**src/rtl/fadd_pkg.sv**
```systemverilog
// Shared types, constants and operand unpack helpers for the binary32 pipelined adder.
package fadd_pkg;

  localparam int unsigned EXP_BIAS = 127;
  localparam int unsigned EXP_MAX  = 255;
  localparam int unsigned MANT_W   = 24;
  localparam int unsigned GRS_W    = 3;
  localparam int unsigned EXT_W    = MANT_W + GRS_W;
  localparam int unsigned SUM_W    = EXT_W + 1;

  localparam logic [31:0] QNAN    = 32'h7FC0_0000;
  localparam logic [31:0] POS_INF = 32'h7F80_0000;
  localparam logic [31:0] NEG_INF = 32'hFF80_0000;

  typedef struct packed {
    logic        sign;
    logic [7:0]  exp;
    logic [22:0] frac;
  } float32_t;

  typedef enum logic [1:0] {ZERO, NORMAL, INF, NAN} op_class_e;

  typedef struct packed {
    logic              sign;
    logic [7:0]        exp;
    logic [MANT_W-1:0] mant;
    op_class_e         cls;
  } operand_t;

  // Denormals collapse to signed zero with exponent and mantissa cleared
  function automatic operand_t unpack(float32_t f);
    operand_t o;
    o.sign = f.sign;
    if (f.exp == 8'h00)      o.cls = ZERO;
    else if (f.exp == 8'hFF) o.cls = (f.frac == 23'd0) ? INF : NAN;
    else                     o.cls = NORMAL;
    o.exp  = (o.cls == ZERO) ? 8'h00 : f.exp;
    o.mant = (o.cls == NORMAL) ? {1'b1, f.frac} : '0;
    return o;
  endfunction

  function automatic logic [31:0] inf_of(logic sign);
    return sign ? NEG_INF : POS_INF;
  endfunction

endpackage

```
**src/rtl/fadd_if.sv**
```systemverilog
// Operand/result bundle between the FPU issue logic and the adder pipeline.
interface fadd_if;
  logic [31:0] x1;
  logic [31:0] x2;
  logic [31:0] y;

  modport master (output x1, output x2, input y);
  modport slave  (input x1, input x2, output y);
endinterface

```
**src/rtl/fadd_lzc.sv**
```systemverilog
// Combinational leading-zero counter over the 28-bit raw sum; all-zero input returns 28.
module fadd_lzc
  import fadd_pkg::*;
(
  input  logic [SUM_W-1:0] a,
  output logic [4:0]       lz_c
);

  always_comb begin
    logic found;
    lz_c  = 5'd28;
    found = 1'b0;
    for (int i = SUM_W - 1; i >= 0; i--) begin
      if (!found && a[i]) begin
        lz_c  = 5'(SUM_W - 1 - i);
        found = 1'b1;
      end
    end
  end

endmodule

```
**src/rtl/fadd_pipe.sv**
```systemverilog
// Seven-stage binary32 adder: unpack, swap, align, add, lzc, normalise, round/pack.
module fadd_pipe
  import fadd_pkg::*;
#(
  parameter int unsigned NSTAGE = 7
) (
  input  logic   clk,
  input  logic   rstn,
  fadd_if.slave  bus
);

  localparam int unsigned ALIGN_MAX = EXT_W - 1;
  localparam int unsigned WIDE_W    = EXT_W + ALIGN_MAX;

  if (NSTAGE != 7) begin : g_nstage_chk
    $error("fadd_pipe supports NSTAGE=7 only");
  end

  // Stage 1: unpack and classify
  operand_t s1_a, s1_b;
  always_ff @(posedge clk or negedge rstn) begin
    if (!rstn) begin
      s1_a <= '0;
      s1_b <= '0;
    end else begin
      s1_a <= unpack(float32_t'(bus.x1));
      s1_b <= unpack(float32_t'(bus.x2));
    end
  end

  // Stage 2: magnitude swap and special-case resolution
  logic              swap_c, spec_c;
  logic [31:0]       spec_val_c;
  logic [7:0]        big_exp_c, small_exp_c;
  logic [MANT_W-1:0] big_mant_c, small_mant_c;

  always_comb begin
    swap_c       = {s1_b.exp, s1_b.mant} > {s1_a.exp, s1_a.mant};
    big_exp_c    = swap_c ? s1_b.exp  : s1_a.exp;
    small_exp_c  = swap_c ? s1_a.exp  : s1_b.exp;
    big_mant_c   = swap_c ? s1_b.mant : s1_a.mant;
    small_mant_c = swap_c ? s1_a.mant : s1_b.mant;
    spec_c       = 1'b1;
    spec_val_c   = QNAN;
    if (s1_a.cls == NAN || s1_b.cls == NAN) spec_val_c = QNAN;
    else if (s1_a.cls == INF && s1_b.cls == INF)
      spec_val_c = (s1_a.sign != s1_b.sign) ? QNAN : inf_of(s1_a.sign);
    else if (s1_a.cls == INF) spec_val_c = inf_of(s1_a.sign);
    else if (s1_b.cls == INF) spec_val_c = inf_of(s1_b.sign);
    else if (s1_a.cls == ZERO && s1_b.cls == ZERO)
      spec_val_c = {s1_a.sign & s1_b.sign, 31'd0};
    else spec_c = 1'b0;
  end

  logic              s2_sign, s2_sub, s2_spec;
  logic [7:0]        s2_exp, s2_shift;
  logic [MANT_W-1:0] s2_big, s2_small;
  logic [31:0]       s2_spec_val;
  always_ff @(posedge clk or negedge rstn) begin
    if (!rstn) begin
      s2_sign <= 1'b0; s2_sub <= 1'b0; s2_spec <= 1'b0;
      s2_exp <= '0; s2_shift <= '0; s2_big <= '0; s2_small <= '0; s2_spec_val <= '0;
    end else begin
      s2_sign     <= swap_c ? s1_b.sign : s1_a.sign;
      s2_sub      <= s1_a.sign ^ s1_b.sign;
      s2_spec     <= spec_c;
      s2_exp      <= big_exp_c;
      s2_shift    <= big_exp_c - small_exp_c;
      s2_big      <= big_mant_c;
      s2_small    <= small_mant_c;
      s2_spec_val <= spec_val_c;
    end
  end

  // Stage 3: align smaller operand, folding shifted-out bits into sticky
  logic [WIDE_W-1:0] wide_c;
  logic [EXT_W-1:0]  small_ext_c;
  always_comb begin
    wide_c = {s2_small, {(WIDE_W-MANT_W){1'b0}}} >> s2_shift;
    if (s2_shift >= 8'(ALIGN_MAX))
      small_ext_c = {{(EXT_W-1){1'b0}}, |s2_small};
    else
      small_ext_c = {wide_c[WIDE_W-1 -: EXT_W-1], |wide_c[ALIGN_MAX:0]};
  end

  logic             s3_sign, s3_sub, s3_spec;
  logic [7:0]       s3_exp;
  logic [EXT_W-1:0] s3_big, s3_small;
  logic [31:0]      s3_spec_val;
  always_ff @(posedge clk or negedge rstn) begin
    if (!rstn) begin
      s3_sign <= 1'b0; s3_sub <= 1'b0; s3_spec <= 1'b0;
      s3_exp <= '0; s3_big <= '0; s3_small <= '0; s3_spec_val <= '0;
    end else begin
      s3_sign     <= s2_sign;
      s3_sub      <= s2_sub;
      s3_spec     <= s2_spec;
      s3_exp      <= s2_exp;
      s3_big      <= {s2_big, {GRS_W{1'b0}}};
      s3_small    <= small_ext_c;
      s3_spec_val <= s2_spec_val;
    end
  end

  // Stage 4: magnitude add/subtract; big >= small so the difference never goes negative
  logic             s4_sign, s4_spec;
  logic [7:0]       s4_exp;
  logic [SUM_W-1:0] s4_sum;
  logic [31:0]      s4_spec_val;
  always_ff @(posedge clk or negedge rstn) begin
    if (!rstn) begin
      s4_sign <= 1'b0; s4_spec <= 1'b0; s4_exp <= '0; s4_sum <= '0; s4_spec_val <= '0;
    end else begin
      s4_sign     <= s3_sign;
      s4_spec     <= s3_spec;
      s4_exp      <= s3_exp;
      s4_sum      <= s3_sub ? ({1'b0, s3_big} - {1'b0, s3_small})
                            : ({1'b0, s3_big} + {1'b0, s3_small});
      s4_spec_val <= s3_spec_val;
    end
  end

  // Stage 5: leading-zero count
  logic [4:0] lz_c;
  fadd_lzc u_lzc (.a(s4_sum), .lz_c(lz_c));

  logic             s5_sign, s5_spec;
  logic [7:0]       s5_exp;
  logic [4:0]       s5_lz;
  logic [SUM_W-1:0] s5_sum;
  logic [31:0]      s5_spec_val;
  always_ff @(posedge clk or negedge rstn) begin
    if (!rstn) begin
      s5_sign <= 1'b0; s5_spec <= 1'b0; s5_exp <= '0; s5_lz <= '0; s5_sum <= '0;
      s5_spec_val <= '0;
    end else begin
      s5_sign     <= s4_sign;
      s5_spec     <= s4_spec;
      s5_exp      <= s4_exp;
      s5_lz       <= lz_c;
      s5_sum      <= s4_sum;
      s5_spec_val <= s4_spec_val;
    end
  end

  // Stage 6: normalise; a negative or zero biased exponent flushes to signed zero
  logic [EXT_W-1:0] norm_c;
  logic [9:0]       ex_c;
  logic             zero_sum_c, uflow_c;
  always_comb begin
    zero_sum_c = (s5_sum == '0);
    if (s5_sum[SUM_W-1]) begin
      norm_c = {s5_sum[SUM_W-1:2], |s5_sum[1:0]};
      ex_c   = {2'b00, s5_exp} + 10'd1;
    end else begin
      norm_c = EXT_W'(s5_sum << (s5_lz - 5'd1));
      ex_c   = {2'b00, s5_exp} + 10'd1 - {5'd0, s5_lz};
    end
    uflow_c = ex_c[9] || (ex_c == 10'd0);
  end

  logic             s6_sign, s6_zero, s6_spec;
  logic [7:0]       s6_exp;
  logic [EXT_W-1:0] s6_norm;
  logic [31:0]      s6_spec_val;
  always_ff @(posedge clk or negedge rstn) begin
    if (!rstn) begin
      s6_sign <= 1'b0; s6_zero <= 1'b0; s6_spec <= 1'b0; s6_exp <= '0; s6_norm <= '0;
      s6_spec_val <= '0;
    end else begin
      s6_sign     <= zero_sum_c ? 1'b0 : s5_sign;
      s6_zero     <= zero_sum_c | uflow_c;
      s6_spec     <= s5_spec;
      s6_exp      <= ex_c[7:0];
      s6_norm     <= norm_c;
      s6_spec_val <= s5_spec_val;
    end
  end

  // Stage 7: round to nearest even, pack, special-case select
  logic [MANT_W:0] mant_r_c;
  logic [8:0]      exp_r_c;
  logic            up_c;
  logic [31:0]     res_c;
  always_comb begin
    up_c     = s6_norm[2] & (s6_norm[1] | s6_norm[0] | s6_norm[GRS_W]);
    mant_r_c = {1'b0, s6_norm[EXT_W-1:GRS_W]} + (MANT_W+1)'(up_c);
    exp_r_c  = {1'b0, s6_exp} + 9'(mant_r_c[MANT_W]);
    if (s6_spec)                      res_c = s6_spec_val;
    else if (s6_zero)                 res_c = {s6_sign, 31'd0};
    else if (exp_r_c >= 9'(EXP_MAX))  res_c = inf_of(s6_sign);
    else if (mant_r_c[MANT_W])        res_c = {s6_sign, exp_r_c[7:0], mant_r_c[MANT_W-1:1]};
    else                              res_c = {s6_sign, exp_r_c[7:0], mant_r_c[MANT_W-2:0]};
  end

  always_ff @(posedge clk or negedge rstn) begin
    if (!rstn) bus.y <= '0;
    else       bus.y <= res_c;
  end

endmodule

```
**src/flat_wrapper.sv**
```systemverilog
// flat-port wrapper written by rule: the top's interface ports become plain ports
module fadd_pipe_flat import fadd_pkg::*;
#(
  parameter int unsigned NSTAGE = 7
)
  (clk, rstn, bus_x1, bus_x2, bus_y);
  fadd_if bus_i ();
  input  logic clk;
  input  logic rstn;
  input wire logic [$bits(bus_i.x1)-1:0] bus_x1;
  input wire logic [$bits(bus_i.x2)-1:0] bus_x2;
  output wire logic [$bits(bus_i.y)-1:0] bus_y;
  assign bus_i.x1 = bus_x1;
  assign bus_i.x2 = bus_x2;
  assign bus_y = bus_i.y;
  fadd_pipe #(.NSTAGE(NSTAGE)) u_core (.clk(clk), .rstn(rstn), .bus(bus_i));
endmodule
```
**config.mk**
```make
export PLATFORM = asap7
export DESIGN_NAME = fadd_pipe_flat
export DESIGN_NICKNAME = d
export VERILOG_FILES = /design/src/rtl/fadd_pkg.sv /design/src/rtl/fadd_if.sv /design/src/rtl/fadd_lzc.sv /design/src/rtl/fadd_pipe.sv /design/src/flat_wrapper.sv
export SDC_FILE = /design/constraint.sdc
export NUM_CORES = 1
export LEC_CHECK = 0
export BUFFER_PORTS_ARGS = -buffer_cell BUFx2_ASAP7_75t_R
export CORE_UTILIZATION = 50
export CORNER = WC
export CTS_CLUSTER_SIZE = 12
export DETAILED_ROUTE_END_ITERATION = 16
export PLACE_DENSITY_LB_ADDON = 0.12
export SLEW_MARGIN = 20
export SYNTH_ARGS = -nofsm -noshare
export SYNTH_HDL_FRONTEND = slang
export SYNTH_SLANG_ARGS = --single-unit
```
**constraint.sdc**
```tcl
# times in ps, capacitances in fF
create_clock -name clk -period 1760 [get_ports clk]
set_input_delay 528 -clock clk [delete_from_list [all_inputs] [get_ports clk]]
set_output_delay 528 -clock clk [all_outputs]
set_load 2 [all_outputs]
```
==> summary.txt, run 1 <==
Routing
  • Routed wire per std cell: 2.092 um
  • Top routing layer in use: M6
  • DR WL M3: 2967 um
  • Vias: 19285
  • DR DRC count: 0
  • DR vias/cell: 7.294
  • First-pass detailed-route iteration total: 4
  • M2 WL: 2016 um
  • M4 Wirelength: 418 um
  • DR iter-0 viols: 527
  • Antenna Nets Post-Route: 0
  • DRT Wirelength: 5531 um

Yosys
  • Post-synthesis average cell area: 0.1448 sq um
  • Post-Syn Instances: 2035
  • Cell taking the most area after synthesis: DFFASRHQNx1
  • Yosys top cell area share: 46.95%
  • Synth Warn #: 1
  • Sequential area share after synthesis: 46.95%
  • Netlist cell types: 38
  • Mapped Area: 294.7 sq um
  • Yosys reg bits: 365
  • Dominant cells by area after synthesis: DFFASRHQNx1 47%, AO21x1 4.5%, INVx1 4.2%, NAND2x1 4.1%, XNOR2x2 4.0%

Placed design
  • Placed cells: 2598
  • PortBufs: 97
  • Post-DP HPWL: 4271 um
  • Placed cell area: 317.7 sq um
  • Final GP Congestion: 0.5900

GRT
  • First-pass GRT wire length: 8816 um
  • Global Route Usage Sum: 9.542%
  • Grt total ovfl: 0
  • Vias in the first global route: 17669
  • Largest net degree at the start of global routing: 89

Pwr
  • Worst VDD drop: 0.9093 mV
  • Leakage: 2994 nW
  • Pwr/cell area: 2118 nW/um^2
  • PnR Total Power: 0.6999 mW

STA
  • Slew Limit Headroom: 21.54%
  • Fin Setup TNS: 0 ps
  • Slew @ Worst Pin: 251.1 ps
  • Final Hold Fails: 0
  • RSZ-0062 raised after global routing: false
  • Maximum clock rate: 1130 MHz
  • WHS: 58.76 ps
  • Final clock skew: 12.29 ps
  • Post-layout min period: 884.8 ps
  • Final period util: 50.27%
  • Final setup fails: 0
  • Slew Limit Fails: 0

Floorplanning
  • Core ar.: 582.6 sq um
  • Rows: 89
  • DIE HEIGHT: 26.28 um
  • Die Area: 690.5 sq um
  • Die Width: 26.28 um
  • Top-Level Pins: 98
  • Starting Density: 50.58%

Final layout
  • Layout cell share with drive strength beyond 1: 29.64%
  • Final nets: 2535
  • Filler cell count: 3044
  • Fin cells: 2644
  • Area delta synth->final: 12.14%
  • Fin area: 330.5 sq um
  • Most frequent cells in the layout: 365 x DFFASRHQNx1, 365 x TIEHIx1, 286 x INVx1
  • Inserted Diodes: 0

Clocking
  • Number of CTS-inserted buffers: 36
  • Post CTS Setup Buffer Count: 0
  • Clock sink count: 365
  • Hold_buf cts: 0
  • Clock tree buffer depth: 3
  • CTS tree: built
  • Clock transition at path regs: 17 ps
  • Worst-Skew Late Latency: 131 ps
  • Clock Tree Root: BUFx8
  • Post-CTS sizing: 0
  • H-tree Lvls: 2

Critical path
  • R2R Setup Slk: 875 ps
  • Crit path kind: register to register
  • CP max FO: 6
  • CP arrival: 997 ps
  • Setup crit start: u_core.s6_norm[2]
  • Reg2reg end: u_core.bus.y[29]
  • Startpoint types: register
  • Required @ worst endpoint: 1872 ps
  • CP endpoint: u_core.bus.y[29]
  • Reg-to-reg startpoint: u_core.s6_norm[2]
  • CP endpoint kind: register
  • Worst Reg-to-Reg Cells: 11

Job
  • Max Cap Viol: 0

Worst hold path
  • Tightest Hold Check Type: register to register
  • Worst Hold Path Cells: 1

Run status
  • Outcome: finished, final reports clean
[logic make-up after synthesis]
group,after synthesis,synth area share [%]
AOI/OAI and AO/OA,500,18.84
buffers and inverters,384,6.669
DFF,365,46.95
other,1,0.01484
adders and majority gates,56,2.617
and+or+nand+nor,623,19.15
xor gates and xnor gates,106,5.768
[per-stage QoR]
stage	util [%]	setup WS (ps)
CTS	56.51	881.2
finish	56.72	875.2
global route	56.72	858.6
detailed placement	54.53	888.4
global placement	54.53	890.6
floorplan	-	931.4
[where the power goes]
| group | total (mW) | switching (mW) | internal [mW] |
|---|---|---|---|
| clock | 0.176 | 0.0701 | 0.106 |
| sequential | 0.260 | 0.0385 | 0.220 |
| combinational | 0.264 | 0.124 | 0.138 |
| total | 0.700 | 0.233 | 0.464 |
[cell type report]
class                   instances  area (sq um)  area share, %
clock buffers                  37         11.14          3.371
flip-flops and latches        365         138.4          41.87
repair buffers                125         10.24          3.097
inverters                     286         12.51          3.785
multi-input cells            1285         136.7          41.36
well taps                     178         5.190          1.571
clock inverters                 3        0.4082         0.1235
tie cells                     365         15.97          4.831
[registers in the layout, summed over array words and instances (netlist names), 5 cells and up]
name,flops
u_core.s5_exp,8
u_core.s1_a,35
u_core.s1_b,35
u_core.s6_norm,27
u_core.s5_lz,5
u_core.s6_exp,8
u_core.bus.y,32
u_core.s2_big,24
u_core.s2_exp,8
u_core.s5_sum,28
u_core.s3_big,24
u_core.s4_exp,8
u_core.s2_shift,8
u_core.s4_sum,28
u_core.s3_exp,8
u_core.s2_small,24
u_core.s3_small,27
[worst max-delay path, stage by stage (launching register included)]
cell	delay [ps]
DFFASRHQNx1	114
OR5x1	98
OR4x1	79
OR5x1	92
OR2x2	52
OR3x1	71
OR3x1	68
OR3x1	63
OR3x1	72
OR3x1	70
OR3x1	50
AO21x1	34
[synthesized netlist by cell type]
cell and number:
FAx1 5, AO221x1 12, NAND3x1 4, OR3x1 47
AO21x1 153, AOI21x1 22, OA31x2 3, DFFASRHQNx1 365
AO32x1 9, OAI22x1 16, OR4x1 25, AND4x1 34
NOR3x1 1, OA21x2 115, AOI221x1 1, AND2x2 94
OA22x2 5, OA211x2 91, BUFx2 98, XNOR2x2 74
AO211x2 4, XOR2x2 32, OA221x2 1, AO22x1 16
AOI211x1 4, AOI22x1 7, AO33x2 1, OA222x2 12
OR2x2 82, OR5x1 11, OAI21x1 28, MAJx2 51
TIEHIx1 1, AND3x1 128, NOR2x1 45, AND5x1 13
INVx1 286, NAND2x1 139
[worst min-delay path by stage]
| stage | slack, ps | startpoint | endpoint |
|---|---|---|---|
| 6_report | 59 | u_core.s2_big[20] | u_core.s3_big[23] |
| 5_1_grt | 61 | u_core.s2_big[20] | u_core.s3_big[23] |
| 4_1_cts | 59 | u_core.s2_big[20] | u_core.s3_big[23] |
| 3_5_place_dp | 68 | u_core.s3_exp[5] | u_core.s4_exp[5] |
| 3_3_place_gp | 67 | u_core.s2_exp[4] | u_core.s3_exp[4] |
| 2_1_floorplan | 67 | u_core.s2_big[7] | u_core.s3_big[10] |
[layer usage]
metal | vias to the layer above | global-route usage, %
M1 | 7355 | -
M2 | 10874 | 21.55
M3 | 928 | 20.93
M4 | 124 | 2.059
M5 | 4 | 1.889
M6 | 0 | 0
M7 | - | 0
Power figures use the tool's default switching activity.
==> run 2, diff against run 1 <==
- clock period: 1760 -> 820 ps (I/O delays scaled with it)
==> summary.txt, run 2 (synthesized netlist as in run 1, its figures left out) <==
Run status
  • Outcome: finished, final reports clean

STA
  • Final Hold Fails: 0 (unchanged)
  • Maximum clock rate: 1242 MHz (+9.9%)
  • Fin Setup TNS: 0 ps (unchanged)
  • Final setup fails: 0 (unchanged)
  • Slew @ Worst Pin: 228.1 ps (-22.93 ps)
  • RSZ-0062 raised after global routing: false
  • Fin worst setup slack: 14.58 ps (-860.7 ps)
  • Post-layout min period: 805.4 ps (-79.35 ps)
  • Slew Limit Fails: 0 (unchanged)
  • Slew Limit Headroom: 28.71% (+7.2 points)
  • Final clock skew: 16.23 ps (+3.939 ps)
  • Final period util: 98.22% (+48 points)

Routing
  • First-pass detailed-route iteration total: 4 (unchanged)
  • Antenna Nets Post-Route: 0 (unchanged)
  • Vias: 19139 (-0.76%)
  • DR DRC count: 0 (unchanged)
  • Routed wire per std cell: 2.060 um (-1.5%)
  • DR vias/cell: 7.217 (-1.1%)
  • DR iter-0 viols: 456 (-13%)
  • DRT Wirelength: 5464 um (-1.2%)

GRT
  • First-pass GRT wire length: 8757 um (-0.67%)
  • Grt total ovfl: 0 (unchanged)
  • Largest net degree at the start of global routing: 81 (-9.0%)
  • Global Route Usage Sum: 9.421% (-0.12 points)
  • Vias in the first global route: 17797 (+0.72%)

Final layout
  • Area delta synth->final: 12.30%
  • Layout cell share with drive strength beyond 1: 29.87% (+0.23 points)
  • Fin cells: 2652 (+0.30%)
  • Largest registers: u_core.s1_a (35), u_core.s1_b (35), u_core.bus.y (32)
  • Final nets: 2543 (+0.32%)
  • Most frequent cells in the layout: 365 x DFFASRHQNx1, 365 x TIEHIx1, 286 x INVx1
  • Filler cell count: 3034 (-0.33%)
  • Inserted Diodes: 0 (unchanged)

Clocking
  • CTS tree: built
  • Number of CTS-inserted buffers: 36 (unchanged)
  • H-tree Lvls: 2 (unchanged)
  • Clock tree buffer depth: 3 (unchanged)
  • Clock sink count: 365 (unchanged)
  • Worst-Skew Late Latency: 134 ps (+4 ps)
  • Hold_buf cts: 0 (unchanged)
  • Clock Tree Root: BUFx8
  • Clock transition at path regs: 17 ps (about the same)
  • Post-CTS sizing: 0 (unchanged)
  • Post CTS Setup Buffer Count: 0 (unchanged)

Placed design
  • Placed cells: 2608 (+0.38%)
  • Final GP Congestion: 0.5846 (-0.92%)
  • Post-DP HPWL: 4254 um (-0.38%)
  • PortBufs: 97 (unchanged)
  • Pre-CTS WS: 21.10 ps (-867.3 ps)

Critical path
  • CP arrival: 926 ps (-71 ps)
  • Required @ worst endpoint: 941 ps (-931 ps)
  • Startpoint types: register
  • Chain of cells forming the critical path: OR5x1 -> OR4x1 -> OR5x1 -> OR2x2 -> OR3x1 -> OR3x1 -> OR3x1 -> OR3x1 -> OR3x1 -> OR3x1 -> AO21x1
  • Reg-to-reg startpoint: u_core.s6_norm[4]
  • Worst path bufs/invs: 0 (unchanged)
  • Crit path kind: register to register
  • Reg2reg end: u_core.bus.y[29]
  • CP max stage cell: DFFASRHQNx1
  • CP max stage delay: 104 ps (-10 ps)
  • CP max FO: 5 (-1)
  • R2R Setup Slk: 15 ps (-861 ps)
  • CP endpoint kind: register
  • Cell mode on critical path: OR3x1
  • Family with the most delay on the worst path: simple AND/OR/NAND/NOR gates
  • Worst Reg-to-Reg Cells: 11 (unchanged)

Floorplanning
  • Die Width: 26.28 um (unchanged)
  • DIE HEIGHT: 26.28 um (unchanged)
  • Starting Density: 50.58% (unchanged)
  • Die Area: 690.5 sq um (unchanged)
  • Rows: 89 (unchanged)
  • Core ar.: 582.6 sq um (unchanged)
  • Top-Level Pins: 98 (unchanged)

Worst hold path
  • Worst hold start: u_core.s2_big[23]
  • Worst Hold Path Cells: 1 (unchanged)
  • Tightest Hold Check Type: register to register
  • Worst hold endpoint: u_core.s3_big[26]

Pwr
  • Leakage: 2998 nW (+0.12%)
  • Pwr/cell area: 4521 nW/um^2 (+110%)
  • Worst VDD drop: 1.786 mV (+96%)

Job
  • Max Cap Viol: 0 (unchanged)
run 2: per-layer routing:
| layer | vias up | routed length, um | track usage (%) |
|---|---|---|---|
| M5 | 0 | 127 | 1.796 |
| M1 | 7371 | - | - |
| M7 | - | 0 | 0 |
| M6 | 0 | 0 | 0 |
| M3 | 788 | 2997 | 21.42 |
| M4 | 114 | 354 | 1.904 |
| M2 | 10866 | 1984 | 20.51 |
run 2: through the flow:
stage / power (mW) / util, % / instance area (sq um) / hold slack (ps)
5_1_grt: 1.549 / 56.81 / 331.0 / 55.43
2_1_floorplan: 1.029 / - / 310.6 / 67.23
4_1_cts: 1.500 / 56.73 / 330.5 / 56.21
3_3_place_gp: 1.118 / 54.69 / 318.6 / 67.20
6_report: 1.496 / 56.81 / 331.0 / 56.20
3_5_place_dp: 1.123 / 54.69 / 318.6 / 67.64
run 2: worst register-to-register path, delay by kind of cell, from the launching register on:
| family | cells | stage delay (ps) |
|---|---|---|
| AO/OA/AOI/OAI | 1 | 34 |
| flip-flops | 1 | 104 |
| AND/OR/NAND/NOR | 10 | 657 |
run 2: cell type report:
cell class	instances	area, sq um	area share, %
clock buffer	36	10.82	3.269
tie	365	15.97	4.824
multi-input combinational	1285	136.7	41.29
timing repair buffer	133	10.38	3.136
inverter	286	12.51	3.780
sequential	365	138.4	41.80
clock inverter	4	1.079	0.3260
tap	178	5.190	1.568
run 2: how the worst max path moves through the flow:
stage,endpoint,start,slack (ps),depth (start not counted)
finish,u_core.bus.y[29],u_core.s6_norm[4],15,11
global route,u_core.bus.y[29],u_core.s6_norm[4],0.8,11
CTS,u_core.bus.y[29],u_core.s6_norm[4],14,11
detailed placement,u_core.bus.y[29],u_core.s6_norm[4],21,11
global placement,u_core.bus.y[29],u_core.s6_norm[4],28,11
floorplan,u_core.bus.y[29],u_core.s6_norm[3],0.7,11
run 2: power by group:
group	switching [mW]	leakage [nW]	internal (mW)
logic	0.267	1850	0.297
registers	0.0804	900	0.473
clock network	0.153	250	0.223
==> run 3, diff against run 2 <==
- CORE_UTILIZATION: 50 -> 60
==> summary.txt, run 3 (synthesized netlist as in run 1, its figures left out) <==
GRT
  • Vias in the first global route: 17870 (+0.41%)
  • GR Util M4: 1.971% (+0.068 points)
  • Grt total ovfl: 0 (unchanged)
  • M3 Resource Use GR: 25.68% (+4.3 points)
  • First-pass GRT wire length: 8737 um (-0.23%)
  • Global Route Usage Sum: 11.16% (+1.7 points)
  • Largest net degree at the start of global routing: 89 (+9.9%)
  • M2 track demand over resource: 23.98% (+3.5 points)
  • Grt peak-use layer: M3

STA
  • Final setup fails: 0 (unchanged)
  • Post-layout min period: 800.8 ps (-4.639 ps)
  • Final clock skew: 14.39 ps (-1.839 ps)
  • Slew @ Worst Pin: 232.7 ps (+4.537 ps)
  • Fin Setup TNS: 0 ps (unchanged)
  • Final period util: 97.66% (-0.57 points)
  • Slew Limit Fails: 0 (unchanged)
  • Fin worst setup slack: 19.21 ps (+4.639 ps)
  • WHS: 55.42 ps (-0.7841 ps)
  • Maximum clock rate: 1249 MHz (+0.58%)
  • Final Hold Fails: 0 (unchanged)
  • Slew Limit Headroom: 27.29% (-1.4 points)

Final layout
  • Fin area: 331.7 sq um (+0.22%)
  • Area delta synth->final: 12.56%
  • Inserted Diodes: 0 (unchanged)
  • Largest registers: u_core.s1_a (35), u_core.s1_b (35), u_core.bus.y (32)
  • Filler cell count: 2467 (-19%)
  • Layout cell share with drive strength beyond 1: 30.08% (+0.21 points)
  • Most frequent cells in the layout: 365 x DFFASRHQNx1, 365 x TIEHIx1, 286 x INVx1
  • Final nets: 2549 (+0.24%)

Floorplanning
  • Core ar.: 483.0 sq um (-17%)
  • Rows: 81 (-9.0%)
  • Die Area: 583.9 sq um (-15%)
  • Starting Density: 61.02% (+10 points)
  • DIE HEIGHT: 24.16 um (-8.0%)
  • Top-Level Pins: 98 (unchanged)
  • Die Width: 24.16 um (-8.0%)

Pwr
  • PnR Total Power: 1.500 mW (+0.26%)
  • Worst VDD drop: 5.176 mV (+190%)
  • Pwr/cell area: 4523 nW/um^2 (about the same)
  • Leakage: 3024 nW (+0.85%)

Critical path
  • Chain of cells forming the critical path: OR5x1 -> OR4x1 -> OR5x1 -> OR2x2 -> OR3x1 -> OR3x1 -> OR3x1 -> OR3x2 -> OR3x1 -> OR3x1 -> AO21x1
  • R2R Setup Slk: 19 ps (+5 ps)
  • Required @ worst endpoint: 941 ps (about the same)
  • Startpoint types: register
  • Family with the most delay on the worst path: simple AND/OR/NAND/NOR gates
  • Crit path kind: register to register
  • Worst path bufs/invs: 0 (unchanged)
  • CP arrival: 922 ps (-5 ps)
  • CP max FO: 5 (unchanged)
  • CP endpoint kind: register
  • CP max stage delay: 97 ps (-6 ps)
  • CP max stage cell: DFFASRHQNx1
  • Cell mode on critical path: OR3x1

Routing
  • Routed wire per std cell: 2.031 um (-1.4%)
  • DR vias/cell: 7.254 (+0.51%)
  • DR DRC count: 0 (unchanged)
  • First-pass detailed-route iteration total: 6 (+2)
  • Vias: 19164 (+0.13%)
  • Antenna Nets Post-Route: 0 (unchanged)
  • DRT Wirelength: 5366 um (-1.8%)
  • DR iter-0 viols: 507 (+11%)

Worst hold path
  • Tightest Hold Check Type: register to register

Clocking
  • H-tree Lvls: 2 (unchanged)
  • Worst-Skew Late Latency: 133 ps (about the same)
  • Clock Tree Root: BUFx8
  • Clock tree buffer depth: 3 (unchanged)
  • CTS tree: built
  • Number of CTS-inserted buffers: 36 (unchanged)
  • Hold_buf cts: 0 (unchanged)
  • Clock sink count: 365 (unchanged)
  • Clock transition at path regs: 17 ps (about the same)

Placed design
  • PortBufs: 97 (unchanged)
  • Post-DP HPWL: 4188 um (-1.6%)
  • Pre-CTS WS: 17.88 ps (-3.221 ps)
  • Final GP Congestion: 0.5982 (+2.3%)
  • Placed cell area: 318.2 sq um (-0.14%)

Run status
  • Outcome: finished, final reports clean

Job
  • Max Cap Viol: 0 (unchanged)
-- run 3: changes by cell type in the layout (fill, tap and decap cells not counted), sizes merged --
cell / previous run / this run
BUF: 169 / 175
-- run 3: worst paths after layout --
| kind | endpoint | cells after the start | startpoint |
|---|---|---|---|
| worst max-delay path | u_core.bus.y[29] | 11 | u_core.s6_norm[6] |
| worst min-delay path | u_core.s3_big[6] | 1 | u_core.s2_big[3] |
| worst max register to register | u_core.bus.y[29] | 11 | u_core.s6_norm[6] |
| worst min register to register | u_core.s3_big[6] | 1 | u_core.s2_big[3] |
| max in group asynchronous | u_core.bus.y[14] | 4 | rstn |
| min in group asynchronous | u_core.s1_b[5] | 1 | rstn |
-- run 3: stage by stage --
| stage | std cells | util [%] |
|---|---|---|
| floorplan | 2399 | - |
| global placement | 2593 | 65.87 |
| detailed placement | 2593 | 65.87 |
| CTS | 2633 | 68.33 |
| global route | 2642 | 68.68 |
| finish | 2642 | 68.68 |
-- run 3: timing repair --
action	in CTS	in global routing
setup endpoints to repair	0	2
setup buffers	0	1
resized for setup	0	1
-- run 3: worst reg2reg max path, delay by kind of cell, from the launching register on --
family	cells	stage delay [ps]
compound gates	1	34
simple gates	10	659
flops	1	97
-- run 3: area by class of cell --
| class | instances | area, sq um | area share [%] |
|---|---|---|---|
| sequential | 365 | 138.4 | 41.71 |
| multi-input combinational | 1285 | 136.7 | 41.21 |
| tie | 365 | 15.97 | 4.813 |
| inverter | 286 | 12.51 | 3.771 |
| timing repair buffer | 139 | 11.58 | 3.490 |
| clock buffer | 36 | 10.82 | 3.261 |
| tap | 162 | 4.724 | 1.424 |
| clock inverter | 4 | 1.079 | 0.3252 |
-- run 3: where the power goes --
group / internal, mW / switching (mW)
Combinational: 0.299 / 0.267
Sequential: 0.473 / 0.0810
Clock: 0.223 / 0.154
Total: 0.995 / 0.502
-- run 3: metal layers --
layer / up-vias / wire (um)
M3: 875 / 3019
M4: 114 / 398
M5: 0 / 151
M6: 0 / 0
M1: 7383 / -
M7: - / 0
M2: 10792 / 1796
